==> src/rtl/led_pkg.sv <==
// Shared types and helpers for the multi-channel LED blinker.
// Mode encoding, rate index type and half-period arithmetic.
package led_pkg;

    typedef enum logic [1:0] {
        MODE_OFF    = 2'b00,
        MODE_STEADY = 2'b01,
        MODE_BLINK  = 2'b10,
        MODE_BURST  = 2'b11
    } mode_t;

    typedef logic [1:0] rate_t;

    function automatic longint unsigned half_period(
        input longint unsigned clk_hz,
        input longint unsigned rate_hz
    );
        if (rate_hz == 0) return 0;
        return clk_hz / (2 * rate_hz);
    endfunction

    function automatic bit rate_ok(
        input longint unsigned clk_hz,
        input longint unsigned rate_hz,
        input int              cnt_w
    );
        longint unsigned hp;
        if (rate_hz == 0) return 1'b0;
        hp = clk_hz / (2 * rate_hz);
        if (clk_hz % (2 * rate_hz) != 0) return 1'b0;
        if (hp < 1) return 1'b0;
        if (cnt_w >= 64) return 1'b1;
        return hp < (64'd1 << cnt_w);
    endfunction

endpackage

==> src/rtl/led_channel.sv <==
// One LED channel: half-period counter, phase and optional burst state.
// Burst pulse/gap logic exists only with LED_BLINKER_BURST_EN defined.
module led_channel
    import led_pkg::*;
#(
    parameter int CNT_W = 32
`ifdef LED_BLINKER_BURST_EN
    ,
    parameter int BURST_LEN = 3,
    parameter int BURST_GAP = 4
`endif
) (
    input  logic             clk,
    input  logic             rst,
    input  logic             wr,
    input  logic [1:0]       wr_mode,
    input  logic [1:0]       wr_rate,
    input  logic [CNT_W-1:0] max,
    output logic [1:0]       rate,
    output logic             on
);

    mode_t            mode;
    logic [CNT_W-1:0] cnt;
    logic             phase;
    logic             run;
    logic             tc;

    assign run = (mode == MODE_BLINK) || (mode == MODE_BURST);
    assign tc  = (cnt == max - CNT_W'(1));

`ifdef LED_BLINKER_BURST_EN
    localparam int PW = $clog2(BURST_LEN + 1);
    localparam int GW = $clog2(BURST_GAP + 1);

    logic [PW-1:0] pulses;
    logic [GW-1:0] gcnt;
    logic          gap;

    // Load on write, otherwise count half-periods and sequence burst/gap.
    always_ff @(posedge clk) begin
        if (rst) begin
            mode   <= MODE_OFF;
            rate   <= '0;
            cnt    <= '0;
            phase  <= 1'b0;
            pulses <= '0;
            gcnt   <= '0;
            gap    <= 1'b0;
        end else if (wr) begin
            mode   <= mode_t'(wr_mode);
            rate   <= wr_rate;
            cnt    <= '0;
            phase  <= 1'b0;
            pulses <= '0;
            gcnt   <= '0;
            gap    <= 1'b0;
        end else if (!run) begin
            cnt    <= '0;
            phase  <= 1'b0;
            pulses <= '0;
            gcnt   <= '0;
            gap    <= 1'b0;
        end else if (tc) begin
            cnt <= '0;
            if (gap) begin
                if (gcnt == GW'(BURST_GAP - 1)) begin
                    gap    <= 1'b0;
                    gcnt   <= '0;
                    pulses <= '0;
                end else begin
                    gcnt <= gcnt + GW'(1);
                end
            end else if (phase) begin
                phase <= 1'b0;
                if (mode == MODE_BURST) begin
                    pulses <= pulses + PW'(1);
                    if (pulses == PW'(BURST_LEN - 1)) gap <= 1'b1;
                end
            end else begin
                phase <= 1'b1;
            end
        end else begin
            cnt <= cnt + CNT_W'(1);
        end
    end

    assign on = (mode == MODE_STEADY) || (run && phase && !gap);
`else
    // Load on write, otherwise toggle phase every half-period.
    always_ff @(posedge clk) begin
        if (rst) begin
            mode  <= MODE_OFF;
            rate  <= '0;
            cnt   <= '0;
            phase <= 1'b0;
        end else if (wr) begin
            mode  <= mode_t'(wr_mode);
            rate  <= wr_rate;
            cnt   <= '0;
            phase <= 1'b0;
        end else if (!run) begin
            cnt   <= '0;
            phase <= 1'b0;
        end else if (tc) begin
            cnt   <= '0;
            phase <= !phase;
        end else begin
            cnt <= cnt + CNT_W'(1);
        end
    end

    assign on = (mode == MODE_STEADY) || (run && phase);
`endif

endmodule

==> src/rtl/led_blinker_multi.sv <==
// Multi-channel LED blinker: write decode, rate lookup, output register.
// Burst mode is built only when LED_BLINKER_BURST_EN is defined.
module led_blinker_multi
    import led_pkg::*;
#(
    parameter int unsigned NUM_CH    = 4,
    parameter int unsigned CLK_HZ    = 50_000_000,
    parameter int unsigned RATE0_HZ  = 1,
    parameter int unsigned RATE1_HZ  = 5,
    parameter int unsigned RATE2_HZ  = 10,
    parameter int unsigned RATE3_HZ  = 20,
    parameter int unsigned BURST_LEN = 3,
    parameter int unsigned BURST_GAP = 4,
    parameter int unsigned CNT_W     = 32
) (
    input  logic              i_clk,
    input  logic              i_rst,
    input  logic              i_enable,
    input  logic              i_cfg_wr,
    input  logic [3:0]        i_cfg_ch,
    input  logic [1:0]        i_cfg_mode,
    input  logic [1:0]        i_cfg_rate,
    output logic [NUM_CH-1:0] o_led
);

    localparam longint unsigned MAX0 = half_period(CLK_HZ, RATE0_HZ);
    localparam longint unsigned MAX1 = half_period(CLK_HZ, RATE1_HZ);
    localparam longint unsigned MAX2 = half_period(CLK_HZ, RATE2_HZ);
    localparam longint unsigned MAX3 = half_period(CLK_HZ, RATE3_HZ);

    if (NUM_CH < 1 || NUM_CH > 16) begin : g_bad_num_ch
        $error("NUM_CH must be 1..16");
    end
    if (CNT_W < 1) begin : g_bad_cnt_w
        $error("CNT_W must be at least 1");
    end
    if (!rate_ok(CLK_HZ, RATE0_HZ, CNT_W) ||
        !rate_ok(CLK_HZ, RATE1_HZ, CNT_W) ||
        !rate_ok(CLK_HZ, RATE2_HZ, CNT_W) ||
        !rate_ok(CLK_HZ, RATE3_HZ, CNT_W)) begin : g_bad_rate
        $error("each rate must give an integral half-period in range");
    end
    if (BURST_LEN < 1 || BURST_GAP < 1) begin : g_bad_burst
        $error("BURST_LEN and BURST_GAP must be at least 1");
    end

    logic [NUM_CH-1:0] on;

    for (genvar c = 0; c < NUM_CH; c++) begin : g_ch
        logic             wr;
        logic [1:0]       rate;
        logic [CNT_W-1:0] max;
        logic             on_c;

        assign wr    = i_cfg_wr && (i_cfg_ch == 4'(c));
        assign on[c] = on_c;

        // Map the channel's stored rate index to its half-period count.
        always_comb begin
            max = CNT_W'(MAX0);
            unique case (rate)
                2'd0: max = CNT_W'(MAX0);
                2'd1: max = CNT_W'(MAX1);
                2'd2: max = CNT_W'(MAX2);
                2'd3: max = CNT_W'(MAX3);
            endcase
        end

        led_channel #(
            .CNT_W(CNT_W)
`ifdef LED_BLINKER_BURST_EN
            ,
            .BURST_LEN(BURST_LEN),
            .BURST_GAP(BURST_GAP)
`endif
        ) u_ch (
            .clk    (i_clk),
            .rst    (i_rst),
            .wr     (wr),
            .wr_mode(i_cfg_mode),
            .wr_rate(i_cfg_rate),
            .max    (max),
            .rate   (rate),
            .on     (on_c)
        );
    end

    // Register the gated LED drive so pins see glitch-free levels.
    always_ff @(posedge i_clk) begin
        if (i_rst) o_led <= '0;
        else       o_led <= i_enable ? on : '0;
    end

endmodule
==> config.mk <==
export PLATFORM = asap7
export DESIGN_NAME = led_blinker_multi
export DESIGN_NICKNAME = d
export VERILOG_FILES = /design/src/rtl/led_pkg.sv /design/src/rtl/led_channel.sv /design/src/rtl/led_blinker_multi.sv
export SDC_FILE = /design/constraint.sdc
export NUM_CORES = 1
export LEC_CHECK = 0
export ABC_AREA = 0
export BUFFER_PORTS_ARGS = -buffer_cell BUFx2_ASAP7_75t_R
export CAP_MARGIN = 15
export CORE_MARGIN = 1
export CORE_UTILIZATION = 53
export CORNER = BC
export CTS_BUF_LIST = BUFx16f_ASAP7_75t_R
export DETAILED_ROUTE_END_ITERATION = 8
export GPL_ROUTABILITY_DRIVEN = 0
export PLACE_DENSITY = 0.69
export SYNTH_ARGS = -nofsm -noshare
export SYNTH_HDL_FRONTEND = slang
export SYNTH_SLANG_ARGS = --single-unit
export TNS_END_PERCENT = 30
==> constraint.sdc <==
# times in ps, capacitances in fF
create_clock -name i_clk -period 320 [get_ports i_clk]
set_input_delay 80 -clock i_clk [delete_from_list [all_inputs] [get_ports i_clk]]
set_output_delay 80 -clock i_clk [all_outputs]
set_load 0.5 [all_outputs]
### Word level (Yosys, flattened, before mapping)

Index checks and enable logic that the tools add are counted.

| cells by class | value |
|---|---|
| add/sub/neg operators | 8 |
| eq/ne operators | 31 |
| multiplexer cells | 4 |
| bitwise logic cells | 5 |
| reduce and logical (&&, ||, !) cells | 34 |

Operators by type and width:

| cell | number |
|---|---|
| case mux 32 bit (4 select lines) | 4 |
| adder 32 x 1 -> 32 bit (second input constant) | 4 |
| equality test 32 bit | 4 |
| subtractor 32 x 1 -> 32 bit (second input constant) | 4 |
| equality test 2 bit (second input constant) | 16 |
| equality test 2 x 1 -> 1 bit (second input constant) | 8 |
| OR reduction 4 bit | 4 |
| OR reduction 3 bit | 4 |
| equality test 4 x 2 -> 1 bit (second input constant) | 2 |
| logical AND 1 bit | 8 |
| logical NOT 2 bit | 4 |
| logical OR 1 bit | 8 |
| NOT 1 bit | 5 |
| equality test 4 x 1 -> 1 bit (second input constant) | 1 |
| logical NOT 1 bit | 4 |
| logical NOT 4 bit | 1 |
| OR reduction 2 bit | 1 |

| word-level totals | value |
|---|---|
| flip-flop bits (word level) | 152 |
| input port bits | 12 |
| output and inout port bits | 4 |
| word-level logic and storage cells | 99 |

### Logic depth before layout (Yosys ltp)

Gate-level depths: netlist (run 1).

| depth | value |
|---|---|
| depth in word-level cells | 5 |
| mapped depth | 9 |
| gate-level depth less buffers | 6 |

### By module

A second synthesis (run 1) with hierarchy kept.

| unflattened totals | value |
|---|---|
| cells, all modules | 1,332 |
| area total of the unflattened synthesis | 165.279 µm² |

By module, submodules not included:

| module | times used | cells each | area an instance (µm²) | seq. area each (µm²) |
|---|---|---|---|---|
| led_channel | 4 | 318 | 39.905 | 10.789 |
| led_blinker_multi | 1 | 60 | 5.657 | 1.166 |

### Worst setup path before layout (run 1)

OpenSTA, ideal clock, no wires.

| timing path | value |
|---|---|
| kind | flip-flop to flip-flop |
| start point | register g_ch[2].u_ch.cnt[0] |
| end point | register g_ch[2].u_ch.cnt[31] |
| setup time | 15.0 ps |
| data arrival time | 236.6 ps |
| data required time | 305.0 ps |
| slack | 68.4 ps |
| cell stages (with the launch flop) | 8 |
| buffers on the path | 1 |
| period minus slack after synthesis | 251.6 ps |
| cells stage by stage | DFFHQNx1 OR4x1 OR3x1 OR3x1 BUFx2 OR4x1 XOR2x2 AND2x2 |

| on the way | value |
|---|---|
| longest elaborated chain between the ends | 2 |
| elaborated cells on any way between the ends | 3 |
| those cells by class | 1 x add/sub; 1 x eq/ne; 1 x reduce/logical |

Ends and longest elaborated chain:

| item | line | RTL |
|---|---|---|
| start, declared | led_channel.sv:24 | `logic [CNT_W-1:0] cnt;` |
| start signal, assigned | led_channel.sv:109 | `cnt <= cnt + CNT_W'(1);` |
| parallel branches: the longest is 2 deep, another holds adder 32 x 1 -> 32 bit | n/a |  |

Several ways; the timed one is not identified.
A chain may end at the register's enable or synchronous reset.

### Worst setup path in the final report (run 1)

| timing path | value |
|---|---|
| start point | register g_ch[1].u_ch.cnt[4] |
| end point | register g_ch[1].u_ch.cnt[25] |

| on the way | value |
|---|---|
| longest elaborated chain between the ends | 2 |
| elaborated cells on any way between the ends | 3 |
| those cells by class | 1 x add/sub; 1 x eq/ne; 1 x reduce/logical |

Ends and longest elaborated chain:

| item | line |
|---|---|
| start, declared | led_channel.sv:24 |
| start signal, assigned | led_channel.sv:109 |
| parallel branches: the longest is 2 deep, another holds adder 32 x 1 -> 32 bit | n/a |

Several ways; the timed one is not identified.

==> metrics.md, run 1 <==
| Metric | Value |
|---|---|
| Setup Viol. Count Final | 0 |
| Initial core utilization | ~54% |
| Pwr Density | 14400 mW/mm^2 |
| Family with the most delay on the worst path | simple AND/OR/NAND/NOR gates |
| Crit-path max FO | 10 |
| Routed wire length | 1740 um |
| Setup Fix Bufs, Post-CTS | 0 |
| Max-slew violations | 0 |
| Vias in the first global route | about 6800 |
| Worst Skew | about 5.8 ps |
| Seq pwr share | 43.0% |
| Worst R2R Start | g_ch[1].u_ch.cnt[4]$_SDFF_PP0_ |
| Pre-antenna DRT Iters | 4 |
| Worst slew pin tran | approximately 96 ps |
| Slowest stage delay, CP | 52 ps |
| Hold violation total from the final report | 0 |
| DP Worst Slack | between 40 and 50 ps |
| Setup_tns | 0 ps |
| Overflow after GRT | 0 |
| Mapped Nets | roughly 850 |
| Leakage Power | ~75 nW |
| Largest net degree at the start of global routing | 33 |
| Post-CTS sizing | 0 |
| Wire length per cell | approximately 1.8 um |
| Starting DRT DRC Count | between 150 and 200 |
| Hold path endpoint | g_ch[3].u_ch.cnt[3]$_SDFF_PP0_ |
| Power share of the combinational group | between 1 and 1.5% |
| Final min period | roughly 280 ps |
| CORE AREA | 200 um^2 |
| First-pass GRT wire length | between 2000 and 3000 um |
| Hold WS | 48.0 ps |
| Cell area after synthesis | 109 um^2 |
| Antenna Cells | 0 |
| Max clock buf depth | 2 |
| VDD IR max | between 6000 and 7000 uV |
| Synth Warn # | 1 |
| Tot GR Track Use | under 10% |
| CP Cell Sequence | OR5x1 -> OR3x2 -> OR4x1 -> OR3x1 -> XOR2x2 -> AND2x2 |
| # rows | 52 |
| Drt via density | ~7.5 |
| Layout fillers | between 1000 and 1500 |
| Slowest stage cell on the critical path | OR5x1 |
| Switching pwr | roughly 0.35 mW |
| Hold-fix buffers, CTS | 0 |
| Post-synthesis sequential area ratio | 40.7% |
| FF+latch count, synth | between 150 and 200 |
| Setup CP Type | reg2reg |
| Clock network fraction of total power | a little under three fifths |
| HP Class | reg2reg |
| Internal Power | approximately 1.3 mW |
| Synth cell types | 34 |
| DR DRC count | 0 |
| Fin crit share | 86.7% |
| Post-DP HPWL | around 1200 um |
| CP arrival | about 310 ps |
| Clock Latency Late Sink | about 49 ps |
| Area grow syn2layout | 7.92% |
| Max_cap viols | 0 |
| Final ANT Viol Nets | 0 |
| TritonCTS clock tree | done |
| I/O pin count | 16 |
| Die Wd | between 15 and 20 um |
| CTS HTree Levels | 4 |
| Power, Total | about 1.7 mW |
| FF+latch area | approximately 44 um^2 |
| Fmax | 3610 MHz |
| Crit path depth | 6 |
| Nets | about 840 |
| Total CTS buffers | 17 |
| Sink Count | between 150 and 200 |
| CTS Root Cell | BUFx16f |
| Fin worst setup slack | between 40 and 50 ps |
| Post-synthesis cell count | ~830 |
| Crit. End Element | flip-flop |
| Die height | between 15 and 20 um |
| Synth Area per Inst | 0.131 um^2 |
| WP buf/inv | 0 |
| Input/output buffers | 15 |
| WHS Path Cells | 2 |
| Yosys top cell area share | 40.7% |
| Top post-synthesis cells by area | DFFHQNx1 41%, AND3x1 7.7%, NAND2x1 7.3% |
| Overall die area | between 200 and 300 um^2 |
| Footprint of the multi-input gates | ~58 um^2 |
| Final core occ | between 50% and 60% |
| RR Endpoint | g_ch[1].u_ch.cnt[25]$_SDFF_PP0_ |
| Fraction of layout instances using a drive strength above 1 | roughly a quarter |
| Top cell type by total area after synthesis | DFFHQNx1 |
| Slew HR | around 70% |
| HP Start | g_ch[3].u_ch.cnt[3]$_SDFF_PP0_ |
| CP Launch Type | flip-flop |
| FF-to-FF path depth | 6 |
| Worst reg2reg setup slack | approximately 43 ps |
| Sw Share | about a fifth |
| Status | complete, no violations |
| CP Data Required Time | between 300 and 400 ps |
| RSZ-0062 raised after global routing | no |
| DR vias | 7069 |
| Worst-path clk slew | 11 ps |
layer usage:
layer  track usage (%)  wire, um
M3                16.9       888
M4                2.34        91
M2                18.8       728
M7                   0         0
M6                   0         0
M5                1.83        29
synthesized netlist by cell type, drive strengths merged:
library cell / number
AOI21: 8
DFFHQN: 152
AO31: 1
OR4: 30
AND2: 41
AND5: 8
AO32: 6
NOR3: 4
OAI21: 37
AO21: 12
INV: 71
OR5: 19
AND4: 11
AOI211: 2
BUF: 46
AO221: 5
OA21: 17
OR2: 31
NAND3: 1
NOR2: 10
AND3: 96
OR3: 65
XOR2: 19
OA221: 1
OA211: 30
XNOR2: 15
AO211: 4
NAND2: 91
OAI22: 1
per-stage QoR:
| stage | instance area (um^2) | cells |
|---|---|---|
| 3_5_place_dp | 110 | 916 |
| 2_1_floorplan | 109 | 834 |
| 6_report | 118 | 947 |
| 5_1_grt | 118 | 947 |
| 4_1_cts | 118 | 947 |
| 3_3_place_gp | 110 | 916 |
logic make-up (layout without fill, tap and decap cells):
kind of cell / count (synthesis) / count (layout) / synth area share [%]
flip-flops: 152 / 152 / 40.7
AO/OA/AOI/OAI: 124 / 124 / 13.6
XOR/XNOR: 34 / 34 / 5.01
buffers and inverters: 117 / 126 / 6.27
AND/OR/NAND/NOR: 407 / 407 / 34.4
power by group through the flow:
| stage | clock network (mW) | logic, mW | registers (mW) |
|---|---|---|---|
| after floorplan | 0 | 0.0187 | 0.745 |
| after global placement | 0 | 0.0221 | 0.747 |
| after detailed placement | 0 | 0.0224 | 0.747 |
| after CTS | 0.947 | 0.0224 | 0.728 |
| after global routing | 0.968 | 0.0235 | 0.726 |
| final | 0.940 | 0.0224 | 0.727 |
registers in the layout (all words and copies together), names as in the netlist:
name	flops
g_ch.u_ch.cnt	128
g_ch.u_ch.mode	8
g_ch.u_ch.phase	4
g_ch.u_ch.rate	8
o_led	4
cell usage in the layout, fill, tap and decap left out, types with 9 or more instances in the layout:
cell / Yosys / layout
BUFx3: 7 / 9
BUFx2: 37 / 15
AO21x1: 12 / 12
AND2x2: 41 / 41
NOR2x1: 10 / 10
NAND2x1: 91 / 91
OAI21x1: 37 / 37
OR4x1: 30 / 30
OR2x2: 30 / 30
OA211x2: 30 / 30
AND4x1: 11 / 11
XNOR2x2: 15 / 15
XOR2x2: 19 / 19
DFFHQNx1: 152 / 152
BUFx16f: 0 / 21
OR5x1: 19 / 19
INVx1: 71 / 72
OA21x2: 17 / 17
OR3x1: 64 / 64
AND3x1: 96 / 96
final cells by class:
cell class / instances / share of cell area, %
sequential: 152 / 37.7
clock buffer: 21 / 5.73
clock inverter: 10 / 0.595
tap: 104 / 2.58
timing repair buffer: 24 / 1.60
inverter: 71 / 2.64
multi-input combinational: 565 / 49.1
worst reg2reg max path: stages, from the launching register on:
cell and delay [ps]:
DFFHQNx1 46, OR5x1 52, OR3x2 40, OR4x1 50
OR3x1 37, XOR2x2 27, AND2x2 14
how the worst max path moves through the flow:
stage	startpoint	end	slack, ps
after floorplan	g_ch[2].u_ch.cnt[0]$_SDFF_PP0_	g_ch[2].u_ch.cnt[31]$_SDFF_PP0_	68
after global routing	g_ch[1].u_ch.cnt[4]$_SDFF_PP0_	g_ch[1].u_ch.cnt[25]$_SDFF_PP0_	39
final	g_ch[1].u_ch.cnt[4]$_SDFF_PP0_	g_ch[1].u_ch.cnt[25]$_SDFF_PP0_	43
after CTS	g_ch[1].u_ch.cnt[4]$_SDFF_PP0_	g_ch[1].u_ch.cnt[25]$_SDFF_PP0_	45
after global placement	g_ch[1].u_ch.cnt[4]$_SDFF_PP0_	g_ch[1].u_ch.cnt[25]$_SDFF_PP0_	48
after detailed placement	g_ch[1].u_ch.cnt[4]$_SDFF_PP0_	g_ch[1].u_ch.cnt[25]$_SDFF_PP0_	44
Power figures use the tool's default switching activity.
==> inputs of run 2 (changes only) <==
--- a/config.mk
+++ b/config.mk
@@ -14,7 +14,8 @@
 export CTS_BUF_LIST = BUFx16f_ASAP7_75t_R
 export DETAILED_ROUTE_END_ITERATION = 8
 export GPL_ROUTABILITY_DRIVEN = 0
-export PLACE_DENSITY = 0.69
+export PLACE_DENSITY = 0.71
+export SLEW_MARGIN = 20
 export SYNTH_ARGS = -nofsm -noshare
 export SYNTH_HDL_FRONTEND = slang
 export SYNTH_SLANG_ARGS = --single-unit
==> run 2 against run 1 <==
Against the previous run: critical path depth is the same; fmax grew 1.3%; cell count grew 0.11%; setup slack gained 3.5 ps; wire length shrank 0.46%; global-route usage is essentially flat; utilization shrank 0.11 points; clock power shrank 3.1%; first-iteration DRC count shrank 14%; power shrank 1.7%; clock skew grew 0.59 ps; critical path type unchanged; largest power group unchanged.
==> metrics.md, run 2 (synthesized netlist as in run 1, its figures left out) <==
| Metric | Value |
|---|---|
| Worst R2R Start | g_ch[0].u_ch.cnt[0]$_SDFF_PP0_ |
| Internal Power | 1.32 mW (-2.0%) |
| Nets | 843 (unchanged) |
| Worst Skew | 6.36 ps (+0.586 ps) |
| Max_cap viols | 0 (unchanged) |
| Final Instance Count excl. Fillers | 948 (+0.11%) |
| WHS Path Cells | 2 (unchanged) |
| Status | complete, no violations |
| Leakage Power | 74.3 nW (-0.37%) |
| Vias in the first global route | 6745 (-0.10%) |
| Setup Fix Bufs, Post-CTS | 0 (unchanged) |
| Top reg by flops | g_ch.u_ch.cnt |
| Drt via density | 7.40 (-0.90%) |
| Starting DRT DRC Count | 145 (-14%) |
| M4 wire len | 92 um (+1.1%) |
| Fmax | 3650 MHz (+1.3%) |
| Worst-path clk slew | 9 ps (-2 ps) |
| Final ANT Viol Nets | 0 (unchanged) |
| CP arrival | 316 ps (about the same) |
| First-pass GRT wire length | 2950 um (-0.77%) |
| Hold path endpoint | g_ch[2].u_ch.cnt[3]$_SDFF_PP0_ |
| Post-DP HPWL | 1240 um (-0.57%) |
| Overflow after GRT | 0 (unchanged) |
| CP Data Required Time | 362 ps (+5 ps) |
| Largest net degree at the start of global routing | 33 (unchanged) |
| DR DRC count | 0 (unchanged) |
| WL M3 | 893 um (+0.56%) |
| CORE AREA | 200 um^2 (unchanged) |
| Clock network fraction of total power | 54.9% (-0.7 points) |
| Most common cell after layout, fill and taps aside | DFFHQNx1 |
| Fraction of layout instances using a drive strength above 1 | 25.4% (-0.030 points) |
| Final min period | 274 ps (-3.47 ps) |
| Antenna Cells | 0 (unchanged) |
| VDD IR max | 6480 uV (-5.2%) |
| RR Endpoint | g_ch[0].u_ch.cnt[26]$_SDFF_PP0_ |
| Initial core utilization | 54.4% (unchanged) |
| Power share of the combinational group | 1.3% (about the same) |
| Setup CP Type | reg2reg |
| Pre-antenna DRT Iters | 4 (unchanged) |
| Input/output buffers | 15 (unchanged) |
| Area grow syn2layout | 7.72% |
| Tot GR Track Use | 8.17% (-0.041 points) |
| Overall die area | 267 um^2 (unchanged) |
| Fin crit share | 85.6% (-1.1 points) |
| CP Launch Type | flip-flop |
| Sw Share | 20.7% (+0.24 points) |
| Max reg flops | 128 (unchanged) |
| Clock Latency Late Sink | 49 ps (about the same) |
| Wire length per cell | 1.82 um (-0.57%) |
| Most frequent cells in the layout | 152 x DFFHQNx1, 96 x AND3x1, 91 x NAND2x1, 73 x INVx1, 64 x OR3x1 |
| Switching pwr | 0.344 mW (-0.55%) |
| Slew HR | 67.4% (-2.5 points) |
| Crit. End Element | flip-flop |
| Post-CTS sizing | 0 (unchanged) |
| RSZ-0062 raised after global routing | no |
| Biggest regs | g_ch.u_ch.cnt: 128 flops, g_ch.u_ch.mode: 8 flops, g_ch.u_ch.rate: 8 flops |
| # rows | 52 (unchanged) |
| Crit-path max FO | 32 (+22) |
| Max-slew violations | 0 (unchanged) |
| HP Class | reg2reg |
| HP Start | g_ch[2].u_ch.cnt[3]$_SDFF_PP0_ |
| I/O pin count | 16 (unchanged) |
| Seq pwr share | 43.8% (+0.8 points) |
| Max clock buf depth | 2 (unchanged) |
| Setup_tns | 0 ps (unchanged) |
| Hold-fix buffers, CTS | 0 (unchanged) |
| Worst slew pin tran | 104 ps (+7.88 ps) |
| M2 Routed Length | 717 um (-1.5%) |
| Hold violation total from the final report | 0 (unchanged) |
| DR vias | 7013 (-0.79%) |
| Setup Viol. Count Final | 0 (unchanged) |
| CTS HTree Levels | 4 (unchanged) |
| Placed Cells | 916 (unchanged) |
| Sink Count | 152 (unchanged) |
| FF-to-FF path depth | 6 (unchanged) |
| Die height | 16.3 um (unchanged) |
| CTS Root Cell | BUFx16f |
| Routed wire length | 1730 um (-0.46%) |
| TritonCTS clock tree | done |
| Worst reg2reg setup slack | 46 ps (+3 ps) |
| Pwr Density | 14200 mW/mm^2 (-1.5%) |
| Total CTS buffers | 17 (unchanged) |
| Die Wd | 16.3 um (unchanged) |
-- run 2: through the flow --
step | hold WS [ps] | instance area, um^2 | util, % | setup WS [ps] | power (mW)
after global routing | 47.7 | 117 | 58.6 | 41.3 | 1.69
after detailed placement | 45.6 | 110 | 55.0 | 50.2 | 0.769
final | 46.2 | 117 | 58.6 | 46.1 | 1.66
after CTS | 46.2 | 117 | 58.6 | 51.9 | 1.67
after floorplan | 44.1 | 109 | - | 68.4 | 0.763
after global placement | 45.3 | 110 | 55.0 | 54.2 | 0.769
-- run 2: final cells by class --
| class | count | area [um^2] |
|---|---|---|
| inverters | 71 | 3.11 |
| clock inverters | 12 | 0.802 |
| fillers | 978 | 82.8 |
| repair buffers | 24 | 1.88 |
| clock buffers | 20 | 6.42 |
| well taps | 104 | 3.03 |
| flip-flops and latches | 152 | 44.3 |
| multi-input cells | 565 | 57.8 |
-- run 2: worst max-delay path by stage --
stage                                           end  slack [ps]                           start
detailed placement  g_ch[0].u_ch.cnt[26]$_SDFF_PP0_          50  g_ch[0].u_ch.cnt[0]$_SDFF_PP0_
global route        g_ch[0].u_ch.cnt[26]$_SDFF_PP0_          41  g_ch[0].u_ch.cnt[0]$_SDFF_PP0_
global placement    g_ch[0].u_ch.cnt[26]$_SDFF_PP0_          54  g_ch[0].u_ch.cnt[0]$_SDFF_PP0_
floorplan           g_ch[2].u_ch.cnt[31]$_SDFF_PP0_          68  g_ch[2].u_ch.cnt[0]$_SDFF_PP0_
CTS                 g_ch[0].u_ch.cnt[26]$_SDFF_PP0_          52  g_ch[0].u_ch.cnt[0]$_SDFF_PP0_
finish              g_ch[0].u_ch.cnt[26]$_SDFF_PP0_          46  g_ch[0].u_ch.cnt[0]$_SDFF_PP0_
-- run 2: routing by layer --
layer  track usage [%]  share of wire, %
M4                2.34               5.3
M3                17.1                52
M2                18.4                41
M5                1.77               1.6
M7                   0                 0
M6                   0                 0
-- run 2: power groups by stage --
stage / Sequential [mW] / Clock (mW) / Combinational [mW]
2_1_floorplan: 0.745 / 0 / 0.0187
3_3_place_gp: 0.747 / 0 / 0.0221
3_5_place_dp: 0.747 / 0 / 0.0223
4_1_cts: 0.727 / 0.919 / 0.0224
5_1_grt: 0.725 / 0.942 / 0.0236
6_report: 0.727 / 0.911 / 0.0223
-- run 2: critical path, stage by stage, from the launching register on --
cell and delay [ps]:
DFFHQNx1 48, OR4x1 47, AO211x2 22, AO221x1 21
OR5x1 37, OA21x2 44, OA221x2 35
==> inputs of run 3 (changes only) <==
--- a/config.mk
+++ b/config.mk
@@ -15,6 +15,7 @@
 export DETAILED_ROUTE_END_ITERATION = 8
 export GPL_ROUTABILITY_DRIVEN = 0
 export PLACE_DENSITY = 0.71
+export RECOVER_POWER = 50
 export SLEW_MARGIN = 20
 export SYNTH_ARGS = -nofsm -noshare
 export SYNTH_HDL_FRONTEND = slang
==> run 3 against run 2 <==
Against the previous run: global-route usage unchanged; sequential power about the same; setup slack about the same; largest cell class unchanged; largest power group unchanged; highest routed layer unchanged.
==> metrics.md, run 3 (synthesized netlist as in run 1, its figures left out) <==
| Metric | Value |
|---|---|
| Initial core utilization | 54.4% (unchanged) |
| Overall die area | 267 um^2 (unchanged) |
| Pwr Density | 14200 mW/mm^2 (about the same) |
| Worst Skew | 6.36 ps (-0.00186 ps) |
| Max_cap viols | 0 (unchanged) |
| Pre-antenna DRT Iters | 4 (unchanged) |
| Hold-fix buffers, CTS | 0 (unchanged) |
| Final core occ | 58.6% (about the same) |
| Area grow syn2layout | 7.63% (about the same) |
| DR DRC count | 0 (unchanged) |
| M3 Use GR | 17.1% (unchanged) |
| Worst slew pin tran | 105 ps (+1.08 ps) |
| VDD IR max | 6480 uV (about the same) |
| Input/output buffers | 15 (unchanged) |
| M4 Resource Use GR | 2.34% (unchanged) |
| Layout fillers | 979 (+0.10%) |
| Hold violation total from the final report | 0 (unchanged) |
| Grt M2 use | 18.4% (unchanged) |
| Nets | 843 (unchanged) |
| CP Cell Sequence | OR4x1 -> AO211x2 -> AO221x1 -> OR5x1 -> OA21x2 -> OA221x2 |
| DR vias | 7035 (+0.31%) |
| Footprint of the multi-input gates | 57.8 um^2 (about the same) |
| Slowest stage cell on the critical path | DFFHQNx1 |
| Sw Share | 20.7% (about the same) |
| HP Class | reg2reg |
| Starting DRT DRC Count | 139 (-4.1%) |
| CTS HTree Levels | 4 (unchanged) |
| Drt via density | 7.42 (+0.31%) |
| Fmax | 3650 MHz (about the same) |
| Fraction of layout instances using a drive strength above 1 | 25.2% (-0.12 points) |
| Final ANT Viol Nets | 0 (unchanged) |
| I/O pin count | 16 (unchanged) |
| CP Data Required Time | 362 ps (about the same) |
| Setup Fix Bufs, Post-CTS | 0 (unchanged) |
| Overflow after GRT | 0 (unchanged) |
| Crit-path max FO | 32 (unchanged) |
| Antenna Cells | 0 (unchanged) |
| CTS Root Cell | BUFx16f |
| First-pass GRT wire length | 2950 um (unchanged) |
| Vias in the first global route | 6745 (unchanged) |
| Top reg by flops | g_ch.u_ch.cnt |
| # rows | 52 (unchanged) |
| FF+latch area | 44.3 um^2 (unchanged) |
| Setup CP Type | reg2reg |
| RSZ-0062 raised after global routing | no |
| Max reg flops | 128 (unchanged) |
| Clock Latency Late Sink | 49 ps (about the same) |
| Gr busiest metal | M2 |
| CORE AREA | 200 um^2 (unchanged) |
| Slew HR | 67.1% (-0.34 points) |
| Slowest stage delay, CP | 48 ps (about the same) |
| Clock network fraction of total power | 54.9% (about the same) |
| Tot GR Track Use | 8.17% (unchanged) |
| Switching pwr | 0.344 mW (about the same) |
| Most frequent cells in the layout | 152 x DFFHQNx1, 96 x AND3x1, 91 x NAND2x1, 73 x INVx1, 65 x OR3x1 |
| Die Wd | 16.3 um (unchanged) |
| WP buf/inv | 0 (unchanged) |
| Worst-path clk slew | 9 ps (about the same) |
| Total CTS buffers | 17 (unchanged) |
| Setup Viol. Count Final | 0 (unchanged) |
| Power share of the combinational group | 1.3% (about the same) |
| Family with the most delay on the worst path | compound AO/OA/AOI/OAI gates |
| Largest net degree at the start of global routing | 33 (unchanged) |
| CP arrival | 316 ps (about the same) |
| Post-DP HPWL | 1240 um (unchanged) |
| Most common cell after layout, fill and taps aside | DFFHQNx1 |
| CP Launch Type | flip-flop |
| Leakage Power | 74.0 nW (-0.43%) |
| Sink Count | 152 (unchanged) |
| Biggest regs | g_ch.u_ch.cnt: 128 flops, g_ch.u_ch.mode: 8 flops, g_ch.u_ch.rate: 8 flops |
| Final min period | 274 ps (-0.00240 ps) |
| Wire length per cell | 1.83 um (about the same) |
| Die height | 16.3 um (unchanged) |
| Seq pwr share | 43.8% (about the same) |
| Status | complete, no violations |
| Max clock buf depth | 2 (unchanged) |
| Routed wire length | 1730 um (about the same) |
| Fin crit share | 85.6% (about the same) |
| Setup_tns | 0 ps (unchanged) |
| Max-slew violations | 0 (unchanged) |
| Post-CTS sizing | 0 (unchanged) |
| Internal Power | 1.32 mW (about the same) |
| TritonCTS clock tree | done |
| Crit. End Element | flip-flop |
-- run 3: final cells by class --
cell class	count	area share (%)
clock buffers	20	5.47
clock inverters	12	0.684
inverters	71	2.65
multi-input cells	565	49.3
flip-flops and latches	152	37.8
well taps	104	2.59
repair buffers	24	1.53
-- run 3: per-layer routing --
metal	routed length [um]	up-vias
M5	28	0
M3	893	226
M7	0	-
M4	94	31
M1	-	2905
M2	715	3873
M6	0	0
-- run 3: tightest hold or removal path, cell delays in order (launching register included) --
cell and delay [ps]:
DFFHQNx1 38, NAND2x1 7, AND3x1 12
-- run 3: stage by stage --
step	setup slack, ps	cell area, um^2	power [mW]	hold WS [ps]	std cells
floorplan	68.4	109	0.763	44.1	834
global placement	54.2	110	0.769	45.3	916
detailed placement	50.2	110	0.769	45.6	916
CTS	51.9	117	1.67	46.2	948
global route	41.3	117	1.69	47.7	948
finish	46.1	117	1.66	46.2	948
-- run 3: path summary, 6_finish.rpt --
path                                   from                               to  slack [ps]  cells past startpoint
max reg2reg  g_ch[0].u_ch.cnt[0]$_SDFF_PP0_  g_ch[0].u_ch.cnt[26]$_SDFF_PP0_          46                      6
min          g_ch[2].u_ch.cnt[3]$_SDFF_PP0_   g_ch[2].u_ch.cnt[3]$_SDFF_PP0_          46                      2
min reg2reg  g_ch[2].u_ch.cnt[3]$_SDFF_PP0_   g_ch[2].u_ch.cnt[3]$_SDFF_PP0_          46                      2
max          g_ch[0].u_ch.cnt[0]$_SDFF_PP0_  g_ch[0].u_ch.cnt[26]$_SDFF_PP0_          46                      6
-- run 3: power groups by stage --
stage | clock network, mW | logic (mW) | registers, mW
after detailed placement | 0 | 0.0223 | 0.747
after global placement | 0 | 0.0221 | 0.747
final | 0.912 | 0.0220 | 0.727
after CTS | 0.919 | 0.0224 | 0.727
after global routing | 0.942 | 0.0233 | 0.725
after floorplan | 0 | 0.0187 | 0.745
